## config.mk

```make
export PLATFORM = asap7
export DESIGN_NAME = skid_pipe_stage
export DESIGN_NICKNAME = d
export VERILOG_FILES = /design/src/rtl/skid_pipe_stage.sv
export SDC_FILE = /design/constraint.sdc
export NUM_CORES = 1
export LEC_CHECK = 0
export BUFFER_PORTS_ARGS = -buffer_cell BUFx2_ASAP7_75t_R
export CORE_UTILIZATION = 55
export CORNER = BC
export CTS_CLUSTER_SIZE = 28
export DETAILED_ROUTE_END_ITERATION = 10
export GPL_TIMING_DRIVEN = 0
export MAX_ROUTING_LAYER = M5
export PLACE_DENSITY = 0.89
export SLEW_MARGIN = 0
export SYNTH_ARGS = -nofsm -noshare
export SYNTH_HDL_FRONTEND = slang
export SYNTH_SLANG_ARGS = --single-unit
```

## constraint.sdc

```tcl
# times in ps, capacitances in fF
create_clock -name clk -period 260 [get_ports clk]
set_clock_uncertainty 5 [all_clocks]
set_input_delay 13 -clock clk [delete_from_list [all_inputs] [get_ports clk]]
set_output_delay 13 -clock clk [all_outputs]
set_load 1 [all_outputs]
```

## src/rtl/skid_pipe_stage.sv

```systemverilog
// Two-entry skid buffer forming one fully registered valid/ready pipeline stage.
// Payload lives in two enable flops (main drives out_data, skid absorbs the stall beat).
module skid_pipe_stage #(
    parameter int W = 32
) (
    input  logic         clk,
    input  logic         arst_n,
    input  logic         flush,
    input  logic         in_vld,
    input  logic [W-1:0] in_data,
    output logic         in_rdy,
    output logic         out_vld,
    output logic [W-1:0] out_data,
    input  logic         out_rdy,
    output logic [1:0]   occ
);

    typedef enum logic [1:0] {
        EMPTY = 2'd0,
        ONE   = 2'd1,
        FULL  = 2'd2
    } state_e;

    state_e       state_q, state_d;
    logic         inRdy_q;
    logic [W-1:0] mainData_q;
    logic [W-1:0] skidData_q;
    logic         accept;
    logic         pop;
    logic         mainEn;
    logic         skidEn;

    assign out_vld  = (state_q != EMPTY);
    assign in_rdy   = inRdy_q;
    assign occ      = state_q;
    assign out_data = mainData_q;
    assign accept   = in_vld & inRdy_q;
    assign pop      = out_vld & out_rdy;

    // Next state and storage enables; flush overrides everything and drops any accepted beat.
    always_comb begin
        state_d = state_q;
        mainEn  = 1'b0;
        skidEn  = 1'b0;
        if (flush) begin
            state_d = EMPTY;
        end else begin
            case (state_q)
                EMPTY: begin
                    if (accept) begin
                        state_d = ONE;
                        mainEn  = 1'b1;
                    end
                end
                ONE: begin
                    if (accept && pop) begin
                        mainEn = 1'b1;
                    end else if (accept) begin
                        state_d = FULL;
                        skidEn  = 1'b1;
                    end else if (pop) begin
                        state_d = EMPTY;
                    end
                end
                FULL: begin
                    if (pop) begin
                        state_d = ONE;
                        mainEn  = 1'b1;
                    end
                end
                default: state_d = EMPTY;
            endcase
        end
    end

    // in_rdy is held low through reset and rises on the first edge afterwards.
    always_ff @(posedge clk or negedge arst_n) begin
        if (!arst_n) begin
            state_q <= EMPTY;
            inRdy_q <= 1'b0;
        end else begin
            state_q <= state_d;
            inRdy_q <= (state_d != FULL);
        end
    end

    always_ff @(posedge clk) begin
        if (mainEn) begin
            mainData_q <= (state_q == FULL) ? skidData_q : in_data;
        end
        if (skidEn) begin
            skidData_q <= in_data;
        end
    end

    ctrlKnown: assert property (@(posedge clk) disable iff (!arst_n)
        !$isunknown({in_vld, out_rdy, flush}));

    enableKnown: assert property (@(posedge clk) disable iff (!arst_n)
        !$isunknown({mainEn, skidEn}));

endmodule

```

==> results of run 1 <==
==> final timing paths <==
| kind | startpoint | to | slack, ps | cells past startpoint |
|---|---|---|---|---|
| worst max-delay path | occ[1]$_DFF_PN0_ | out_data[6]$_DFFE_PP_ | 39 | 5 |
| max in group asynchronous | arst_n | occ[0]$_DFF_PN0_ | 228 | 6 |
| min in group asynchronous | arst_n | in_rdy$_DFF_PN0_ | 7 | 6 |
| worst min-delay path | in_data[1] | out_data[1]$_DFFE_PP_ | 0.3 | 4 |
| worst max register to register | occ[1]$_DFF_PN0_ | out_data[6]$_DFFE_PP_ | 39 | 5 |
| worst min register to register | out_data[23]$_DFFE_PP_ | out_data[23]$_DFFE_PP_ | 42 | 2 |
==> critical path, stage by stage, from the launching register on <==
cell and delay, ps:
DFFASRHQNx1 57, INVx1 32, OR5x2 54, NAND2x2 19
BUFx3 24, OA21x2 19
==> metrics by stage <==
step                cell area (sq um)  instances  total power, uW  utilization [%]
CTS                              60.0        599             1350             78.9
floorplan                        43.4        346              851                -
detailed placement               50.5        482              934             66.4
global route                     61.1        614             1390             80.3
global placement                 50.5        482              927             66.4
finish                           61.1        614             1360             80.3
==> final cells by class <==
cell class / count / area (sq um)
timing repair buffer: 188 / 13.7
multi-input combinational: 178 / 18.2
tap: 64 / 1.87
sequential: 67 / 19.8
fill: 336 / 15.0
tie: 3 / 0.131
clock buffer: 13 / 1.88
inverter: 72 / 3.16
clock inverter: 3 / 0.248
buffer: 26 / 2.11
==> kinds of logic after synthesis <==
family / count (synthesis) / share of synthesized area (%)
AOI/OAI and AO/OA: 100 / 25.7
buffers and inverters: 98 / 12.2
DFF: 67 / 45.8
other: 1 / 0.101
and+or+nand+nor: 78 / 16.3
==> flip-flops by register name, summed over array words and instances (netlist names) <==
name        cells
in_rdy          1
occ             2
skidData_q     32
out_data       32
==> what timing repair did <==
item                      4_1_cts  5_1_grt
setup buffers                   0        0
hold endpoints to repair       70       15
hold buffers                  101       15
==> report_power, final <==
group | total (uW) | switching [uW] | internal [uW]
Combinational | 406 | 162 | 244
Sequential | 609 | 57.6 | 551
Clock | 342 | 151 | 191
Total | 1360 | 371 | 986
==> per-layer routing <==
metal / GRT usage [%] / up-vias / part of all wire [%]
M3: 21.2 / 311 / 49
M5: 4.03 / 0 / 3.7
M6: - / 0 / 0
M1: - / 1541 / -
M2: 22.0 / 1950 / 35
M7: - / - / 0
M4: 3.51 / 45 / 12
==> Yosys cell counts <==
cell / number / area (sq um)
DFFHQNx1: 64 / 18.7
AOI21x1: 4 / 0.467
NOR2x2: 1 / 0.146
AO21x1: 33 / 2.89
BUFx6f: 1 / 0.146
OR2x2: 1 / 0.0875
AO221x1: 30 / 4.37
OA21x2: 32 / 3.27
AND5x1: 1 / 0.117
TIEHIx1: 1 / 0.0437
INVx2: 1 / 0.0583
BUFx3: 10 / 0.875
NAND2x1: 4 / 0.350
OR4x1: 2 / 0.204
DFFASRHQNx1: 3 / 1.14
OAI21x1: 1 / 0.117
AND3x1: 34 / 2.97
NAND2x2: 1 / 0.146
INVx1: 71 / 3.11
OR3x1: 2 / 0.175
BUFx2: 15 / 1.09
NOR2x1: 31 / 2.71
OR5x2: 1 / 0.131
==> results.sh, run 1 <==
export IMPL_m2_length_um=350
export IMPL_coreArea_sq_um=76.0
export IMPL_dr_total_vias=3847
export IMPL_drt_initial_drc_count=165
export IMPL_cp_data_arrival_time_ps=255
export IMPL_overflow=0
export IMPL_hold_violations=0
export IMPL_dr_pass1_iters=6
export IMPL_drv_cap=0
export IMPL_slew_headroom_pct=82.2
export IMPL_worst_pin_slew_ps=57.1
export IMPL_ant_nets=0
export IMPL_finalMaxSlewViolations=0
export IMPL_min_path_type="in -> reg"
export IMPL_io_buffers=72
export IMPL_cp_max_fo=10
export IMPL_routabilityCongestion=0.587
export IMPL_hold_ws_ps=0.282
export IMPL_wl_m3_um=486
export IMPL_seq_area_frac_synth_pct=45.8
export IMPL_grt_max_degree=13
export IMPL_htree_levels=3
export IMPL_numCtsBuffers=9
export IMPL_diodes=0
export IMPL_start_util_pct=56.9
export IMPL_peakVddDrop_uv=6660
export IMPL_fin_crit_ps=221
export IMPL_setup_violations_final=0
export IMPL_die_area_sq_um=118
export IMPL_num_rows=32
export IMPL_die_x_um=10.9
export IMPL_fin_ws_ps=38.9
export IMPL_clk_pin_slew_ps=28
export IMPL_ys_warnings_count=1
export IMPL_tns_ps=0
export IMPL_rsz0062_at_grt="no"
export IMPL_synth_cell_types=23
export IMPL_cts_tree="done"
export IMPL_critPathKind="reg -> reg"
export IMPL_synth_seq_cells=67
export IMPL_synth_area_sq_um=43.3
export IMPL_cts_resized=0
export IMPL_routed_wl_um=990
export IMPL_clkLatencyLatePin_ps=46
export IMPL_vias_per_cell=6.27
export IMPL_dp_slack_ps=41.8
export IMPL_drive_gt1_share_pct=48.5
export IMPL_ctsRootBufferMaster="BUFx2"
export IMPL_period_share_pct=85.0
export IMPL_status="completed"
export IMPL_mostFrequentLayoutCell="BUFx2"
export IMPL_drc=0
export IMPL_route_m4_wl_um=116
export IMPL_fmax_ghz=4.52
export IMPL_grt_pass1_vias=3694
export IMPL_clockBufferDepth=2
export IMPL_track_usage_pct=13.5
export IMPL_crit_path_start_kind="flop"
export IMPL_area_delta_synth_final_pct=41.1
export IMPL_fp_dieH_um=10.9
export IMPL_layout_common_cells="212 x BUFx2, 71 x INVx1, 64 x DFFHQNx1"
export IMPL_clock_sinks=67
export IMPL_critPathCaptureType="flop"
export IMPL_nNetsFinal=582
export IMPL_power_density_nw_per_um2=22200
export IMPL_syn_inst=344
export IMPL_hpwl_um=613
export IMPL_drt_wirelength_per_cell_um=1.61
export IMPL_synth_avg_cell_area_sq_um=0.126
export IMPL_boundaryPins=73
export IMPL_grt_pass1_wl_um=1630
export IMPL_critPathRequiredTime_ps=294
export IMPL_p_leak_uw=0.0346
Note: power is estimated with default switching activity, not from simulation.
==> run 2, diff against run 1 <==
ABC_AREA = 1   (was unset)
PLACE_DENSITY = 0.87   (was 0.89)
==> run 2 against run 1 <==
Routed wire length grew 14%. Clock power is 15% lower. Clock-buffer cell count up 1. Flip-flop and latch count is the same. Synthesized area increased by 33%. Critical path type unchanged.
==> results.sh, run 2 <==
export IMPL_status="completed"
export IMPL_setup_violations_final=0
export IMPL_routabilityCongestion=0.578
export IMPL_mostFrequentLayoutCell="NAND2x1"
export IMPL_swShare_pct=34.3
export IMPL_p_switching_uw=461
export IMPL_ant_nets=0
export IMPL_track_usage_pct=12.7
export IMPL_yosys_area_top_type="DFFHQNx1"
export IMPL_drt_wirelength_per_cell_um=1.54
export IMPL_cp_data_arrival_time_ps=241
export IMPL_hold_violations=0
export IMPL_drc=0
export IMPL_fillCellCount=497
export IMPL_ys_flop_type="DFFHQNx1"
export IMPL_synth_area_sq_um=57.5
export IMPL_placed_cell_area_sq_um=65.0
export IMPL_worst_pin_slew_ps=65.8
export IMPL_min_path_type="in -> reg"
export IMPL_post_route_util_pct=72.9
export IMPL_seq_area_sq_um=19.8
export IMPL_htree_levels=3
export IMPL_fmax_ghz=4.81
export IMPL_synth_cell_types=20
export IMPL_worstRegToRegCells=7
export IMPL_overflow=0
export IMPL_clk_pin_slew_ps=26
export IMPL_synthDominantCellAreaShare_pct=32.4
export IMPL_intPower_uw=882
export IMPL_power_frac_seq_pct=43.2
export IMPL_critPathRequiredTime_ps=293
export IMPL_routed_wl_um=1130
export IMPL_hpwl_um=780
export IMPL_cts_tree="done"
export IMPL_area_delta_synth_final_pct=28.5
export IMPL_p_leak_uw=0.0454
export IMPL_finalMaxSlewViolations=0
export IMPL_clockBufferDepth=2
export IMPL_ctsRootBufferMaster="BUFx2"
export IMPL_synth_seq_cells=67
export IMPL_synth_avg_cell_area_sq_um=0.121
export IMPL_multi_input_comb_area_sq_um=31.6
export IMPL_die_area_sq_um=149
export IMPL_numCtsBuffers=9
export IMPL_power_density_nw_per_um2=18200
export IMPL_yosys_top_cells_area="DFFHQNx1 32%, NAND2x1 30%, OAI21x1 13%"
export IMPL_boundaryPins=73
export IMPL_clkLatencyLatePin_ps=47
export IMPL_share_comb_of_total_power_pct=35.2
export IMPL_drt_initial_drc_count=46
export IMPL_grt_max_degree=12
export IMPL_diodes=0
export IMPL_synthMostInstantiatedCell="NAND2x1"
export IMPL_nNetsFinal=695
export IMPL_grt_pass1_vias=4270
export IMPL_layout_common_cells="196 x NAND2x1, 191 x BUFx2, 66 x INVx1"
export IMPL_tns_ps=0
export IMPL_holdPathStages=6
export IMPL_seq_area_frac_synth_pct=34.4
export IMPL_period_share_pct=80.0
export IMPL_dr_pass1_iters=3
export IMPL_clockPowerShare_pct=21.6
export IMPL_peakVddDrop_uv=6430
export IMPL_drive_gt1_share_pct=33.9
export IMPL_num_rows=37
export IMPL_ys_warnings_count=1
export IMPL_synthTopCellsByCount="196 x NAND2x1, 66 x INVx1, 65 x OAI21x1"
export IMPL_fp_dieH_um=12.2
export IMPL_vias_per_cell=5.82
export IMPL_slew_headroom_pct=79.4
export IMPL_crit_path_start_kind="flop"
export IMPL_clock_sinks=67
export IMPL_postSynth_asyncResetShare_pct=4.48
export IMPL_fin_crit_ps=208
export IMPL_critPathCaptureType="flop"
export IMPL_design_area_sq_um=73.9
export IMPL_die_x_um=12.2
export IMPL_grt_pass1_wl_um=1890
export IMPL_coreArea_sq_um=101
export IMPL_start_util_pct=56.7
export IMPL_syn_inst=475
export IMPL_dr_total_vias=4292
export IMPL_cp_max_fo=10
export IMPL_critPathKind="reg -> reg"
export IMPL_drv_cap=0
export IMPL_io_buffers=72
export IMPL_rsz0062_at_grt="no"
[run 2: final timing paths]
check	startpoint	to	slack, ps
max	occ[0]$_DFF_PN0_	skidData_q[8]$_DFFE_PP_	52
min	in_data[21]	out_data[21]$_DFFE_PP_	2
max reg2reg	occ[0]$_DFF_PN0_	skidData_q[8]$_DFFE_PP_	52
min reg2reg	out_data[21]$_DFFE_PP_	out_data[21]$_DFFE_PP_	38
max in group asynchronous	arst_n	in_rdy$_DFF_PN0_	226
min in group asynchronous	arst_n	occ[1]$_DFF_PN0_	9
[run 2: metrics by stage]
stage / instances / hold WS [ps] / total power, uW / worst slack [ps]
finish: 737 / 1.71 / 1340 / 52.0
global route: 737 / 0.0910 / 1390 / 46.4
CTS: 734 / 0.0153 / 1340 / 54.5
detailed placement: 623 / 2.61 / 1040 / 61.3
global placement: 623 / 2.58 / 1030 / 62.9
floorplan: 477 / -8.90 / 943 / 75.8
[run 2: kinds of logic (layout without fill, tap and decap cells)]
kind of cell / after synthesis / in the layout / share of synthesized area, %
other cells: 1 / 3 / 0.0760
simple gates: 236 / 236 / 40.6
flops: 67 / 67 / 34.4
buf+inv: 101 / 287 / 10.6
compound gates: 70 / 70 / 14.2
[run 2: repair_timing]
item | 4_1_cts | 5_1_grt
setup buffers | 0 | 0
hold buffers | 95 | 3
resized for setup | 0 | 0
endpoints found under the hold margin | 70 | 4
[run 2: area by class of cell]
class	instances	share of cell area, %
clock buffers	14	2.15
multi-input cells	306	42.7
flip-flops and latches	67	26.8
well taps	74	2.92
tie cells	3	0.178
inverters	72	4.42
clock inverters	2	0.197
plain buffers	29	3.87
repair buffers	170	16.8
[run 2: layer usage]
metal  wire length [um]  vias up  GRT usage (%)
M7                    0        -              -
M6                    0        0              -
M5                   45        0           3.32
M4                   82       53           2.41
M3                  591      189           21.2
M2                  415     2255           20.2
M1                    -     1795              -
[run 2: critical path, stage by stage, from the launching register on]
cell,delay [ps]
DFFASRHQNx1,69
INVx4,14
AND3x1,20
BUFx3,19
BUFx2,34
NAND3x1,10
BUFx2,16
NAND2x1,7
[run 2: power by group through the flow]
stage / Sequential (uW) / Clock, uW / Combinational [uW]
finish: 580 / 290 / 473
floorplan: 592 / 0 / 351
global route: 584 / 305 / 498
CTS: 580 / 291 / 473
global placement: 594 / 0 / 437
detailed placement: 596 / 0 / 443
==> run 3, diff against run 2 <==
clock period = 205 ps   (was 260 ps; I/O delays follow)
==> run 3 against run 2 <==
Die area did not move. Cell count rose by 1.6%. Clock power rose by 27%. Largest power group unchanged.
==> results.sh, run 3 (synthesized netlist as in run 2, its figures left out) <==
export IMPL_critPathCaptureType="flop"
export IMPL_critPathRequiredTime_ps=236
export IMPL_grt_most_used_layer="M3"
export IMPL_rsz0062_at_grt="no"
export IMPL_clock_sinks=67
export IMPL_htree_levels=3
export IMPL_r2r_start="occ[0]$_DFF_PN0_"
export IMPL_crit_buf_inv=3
export IMPL_ctsRootBufferMaster="BUFx2"
export IMPL_critPathKind="reg -> reg"
export IMPL_clk_pin_slew_ps=26
export IMPL_drc=0
export IMPL_area_delta_synth_final_pct=30.1
export IMPL_layout_common_cells="202 x BUFx2, 196 x NAND2x1, 66 x INVx1"
export IMPL_drive_gt1_share_pct=35.1
export IMPL_track_usage_pct=13.3
export IMPL_routabilityCongestion=0.578
export IMPL_fp_dieH_um=12.2
export IMPL_drt_initial_drc_count=53
export IMPL_drv_cap=0
export IMPL_cts_tree="done"
export IMPL_cp_data_arrival_time_ps=225
export IMPL_drt_wirelength_per_cell_um=1.58
export IMPL_num_rows=37
export IMPL_hold_violations=0
export IMPL_clkLatencyLatePin_ps=47
export IMPL_clockBufferDepth=2
export IMPL_period_share_pct=94.5
export IMPL_worst_pin_slew_ps=67.0
export IMPL_grt_pass1_vias=4355
export IMPL_cp_slowest_cell="DFFASRHQNx1"
export IMPL_fillCellCount=476
export IMPL_dp_slack_ps=6.32
export IMPL_worstHoldStart="flush"
export IMPL_grt_util_m2_pct=20.3
export IMPL_slew_headroom_pct=79.1
export IMPL_fmax_ghz=5.16
export IMPL_routed_wl_um=1180
export IMPL_die_x_um=12.2
export IMPL_r2r_end="out_data[10]$_DFFE_PP_"
export IMPL_fin_crit_ps=194
export IMPL_finalMaxSlewViolations=0
export IMPL_r2r_slack_ps=11
export IMPL_hold_path_endpoint="occ[1]$_DFF_PN0_"
export IMPL_io_buffers=72
export IMPL_boundaryPins=73
export IMPL_setup_violations_final=0
export IMPL_grt_pass1_wl_um=1950
export IMPL_mostFrequentLayoutCell="BUFx2"
export IMPL_grt_m4_usage_pct=2.62
export IMPL_coreArea_sq_um=101
export IMPL_m3_usage_pct=22.6
export IMPL_diodes=0
export IMPL_status="completed"
export IMPL_cp_top_family="buffers and inverters"
export IMPL_cp_max_fo=10
export IMPL_tns_ps=0
export IMPL_vias_per_cell=5.80
export IMPL_peakVddDrop_uv=8030
export IMPL_die_area_sq_um=149
export IMPL_cp_common_cell="BUFx6f"
export IMPL_numCtsBuffers=9
export IMPL_worstRegToRegCells=7
export IMPL_holdPathStages=5
export IMPL_hpwl_um=780
export IMPL_fin_ws_ps=11.4
export IMPL_p_leak_uw=0.0454
export IMPL_worstPathCellList="BUFx6f, INVx4, NOR2x2, AOI21x1, BUFx6f, OAI21x1, NAND2x1"
export IMPL_dr_total_vias=4345
export IMPL_ant_nets=0
export IMPL_critPathMaxStageDelay_ps=46
export IMPL_cp_startpoint="occ[0]$_DFF_PN0_"
export IMPL_crit_path_start_kind="flop"
export IMPL_overflow=0
export IMPL_grt_max_degree=12
export IMPL_dr_pass1_iters=3
export IMPL_power_density_nw_per_um2=23000
export IMPL_nNetsFinal=707
export IMPL_min_path_type="in -> reg"
export IMPL_hold_ws_ps=5.16
export IMPL_start_util_pct=56.7
[run 3: changes by cell type in the layout (fill, tap and decap cells not counted)]
cell    before  now
BUFx2      191  202
BUFx6f       7    8
[run 3: per-stage QoR]
stage / std cells / total power (uW) / cell area, sq um / util [%]
after detailed placement: 623 / 1320 / 65.0 / 64.1
after global placement: 623 / 1310 / 65.0 / 64.1
after CTS: 748 / 1720 / 74.7 / 73.6
after global routing: 749 / 1780 / 74.8 / 73.8
final: 749 / 1720 / 74.8 / 73.8
after floorplan: 477 / 1200 / 57.6 / -
[run 3: what timing repair did]
item / in CTS / in global routing
setup endpoints to repair: 0 / 29
endpoints found under the hold margin: 70 / 0
setup buffers: 0 / 1
resized for setup: 0 / 0
hold buffers: 109 / 0
[run 3: final cells by class]
cell class / instances / area, sq um / area share, %
Buffer: 29 / 2.86 / 3.82
Clock buffer: 14 / 1.59 / 2.12
Clock inverter: 2 / 0.146 / 0.195
Inverter: 72 / 3.27 / 4.36
Multi-Input combinational cell: 306 / 31.6 / 42.2
Sequential cell: 67 / 19.8 / 26.5
Tap cell: 74 / 2.16 / 2.88
Tie cell: 3 / 0.131 / 0.175
Timing Repair Buffer: 182 / 13.3 / 17.8
[run 3: worst min-delay path, cell delays in order]
cell	delay (ps)
BUFx2	10
BUFx2	13
BUFx2	14
NOR3x1	9
BUFx2	15
[run 3: worst max path at each step]
stage,end,slack [ps],depth (start not counted)
after global placement,out_data[28]$_DFFE_PP_,8,6
after CTS,skidData_q[12]$_DFFE_PP_,3,7
final,out_data[10]$_DFFE_PP_,11,7
after detailed placement,out_data[28]$_DFFE_PP_,6,6
after global routing,out_data[10]$_DFFE_PP_,8,7
after floorplan,out_data[10]$_DFFE_PP_,21,6
[run 3: where the power goes]
part,total [uW],switching (uW),internal (uW)
logic,618,370,248
registers,734,37.2,697
clock network,368,183,185
[run 3: routing by layer]
layer  up-vias  wire (um)
M4          66         85
M1        1819          -
M3         195        632
M6           0          0
M7           -          0
M2        2265        412
M5           0         52
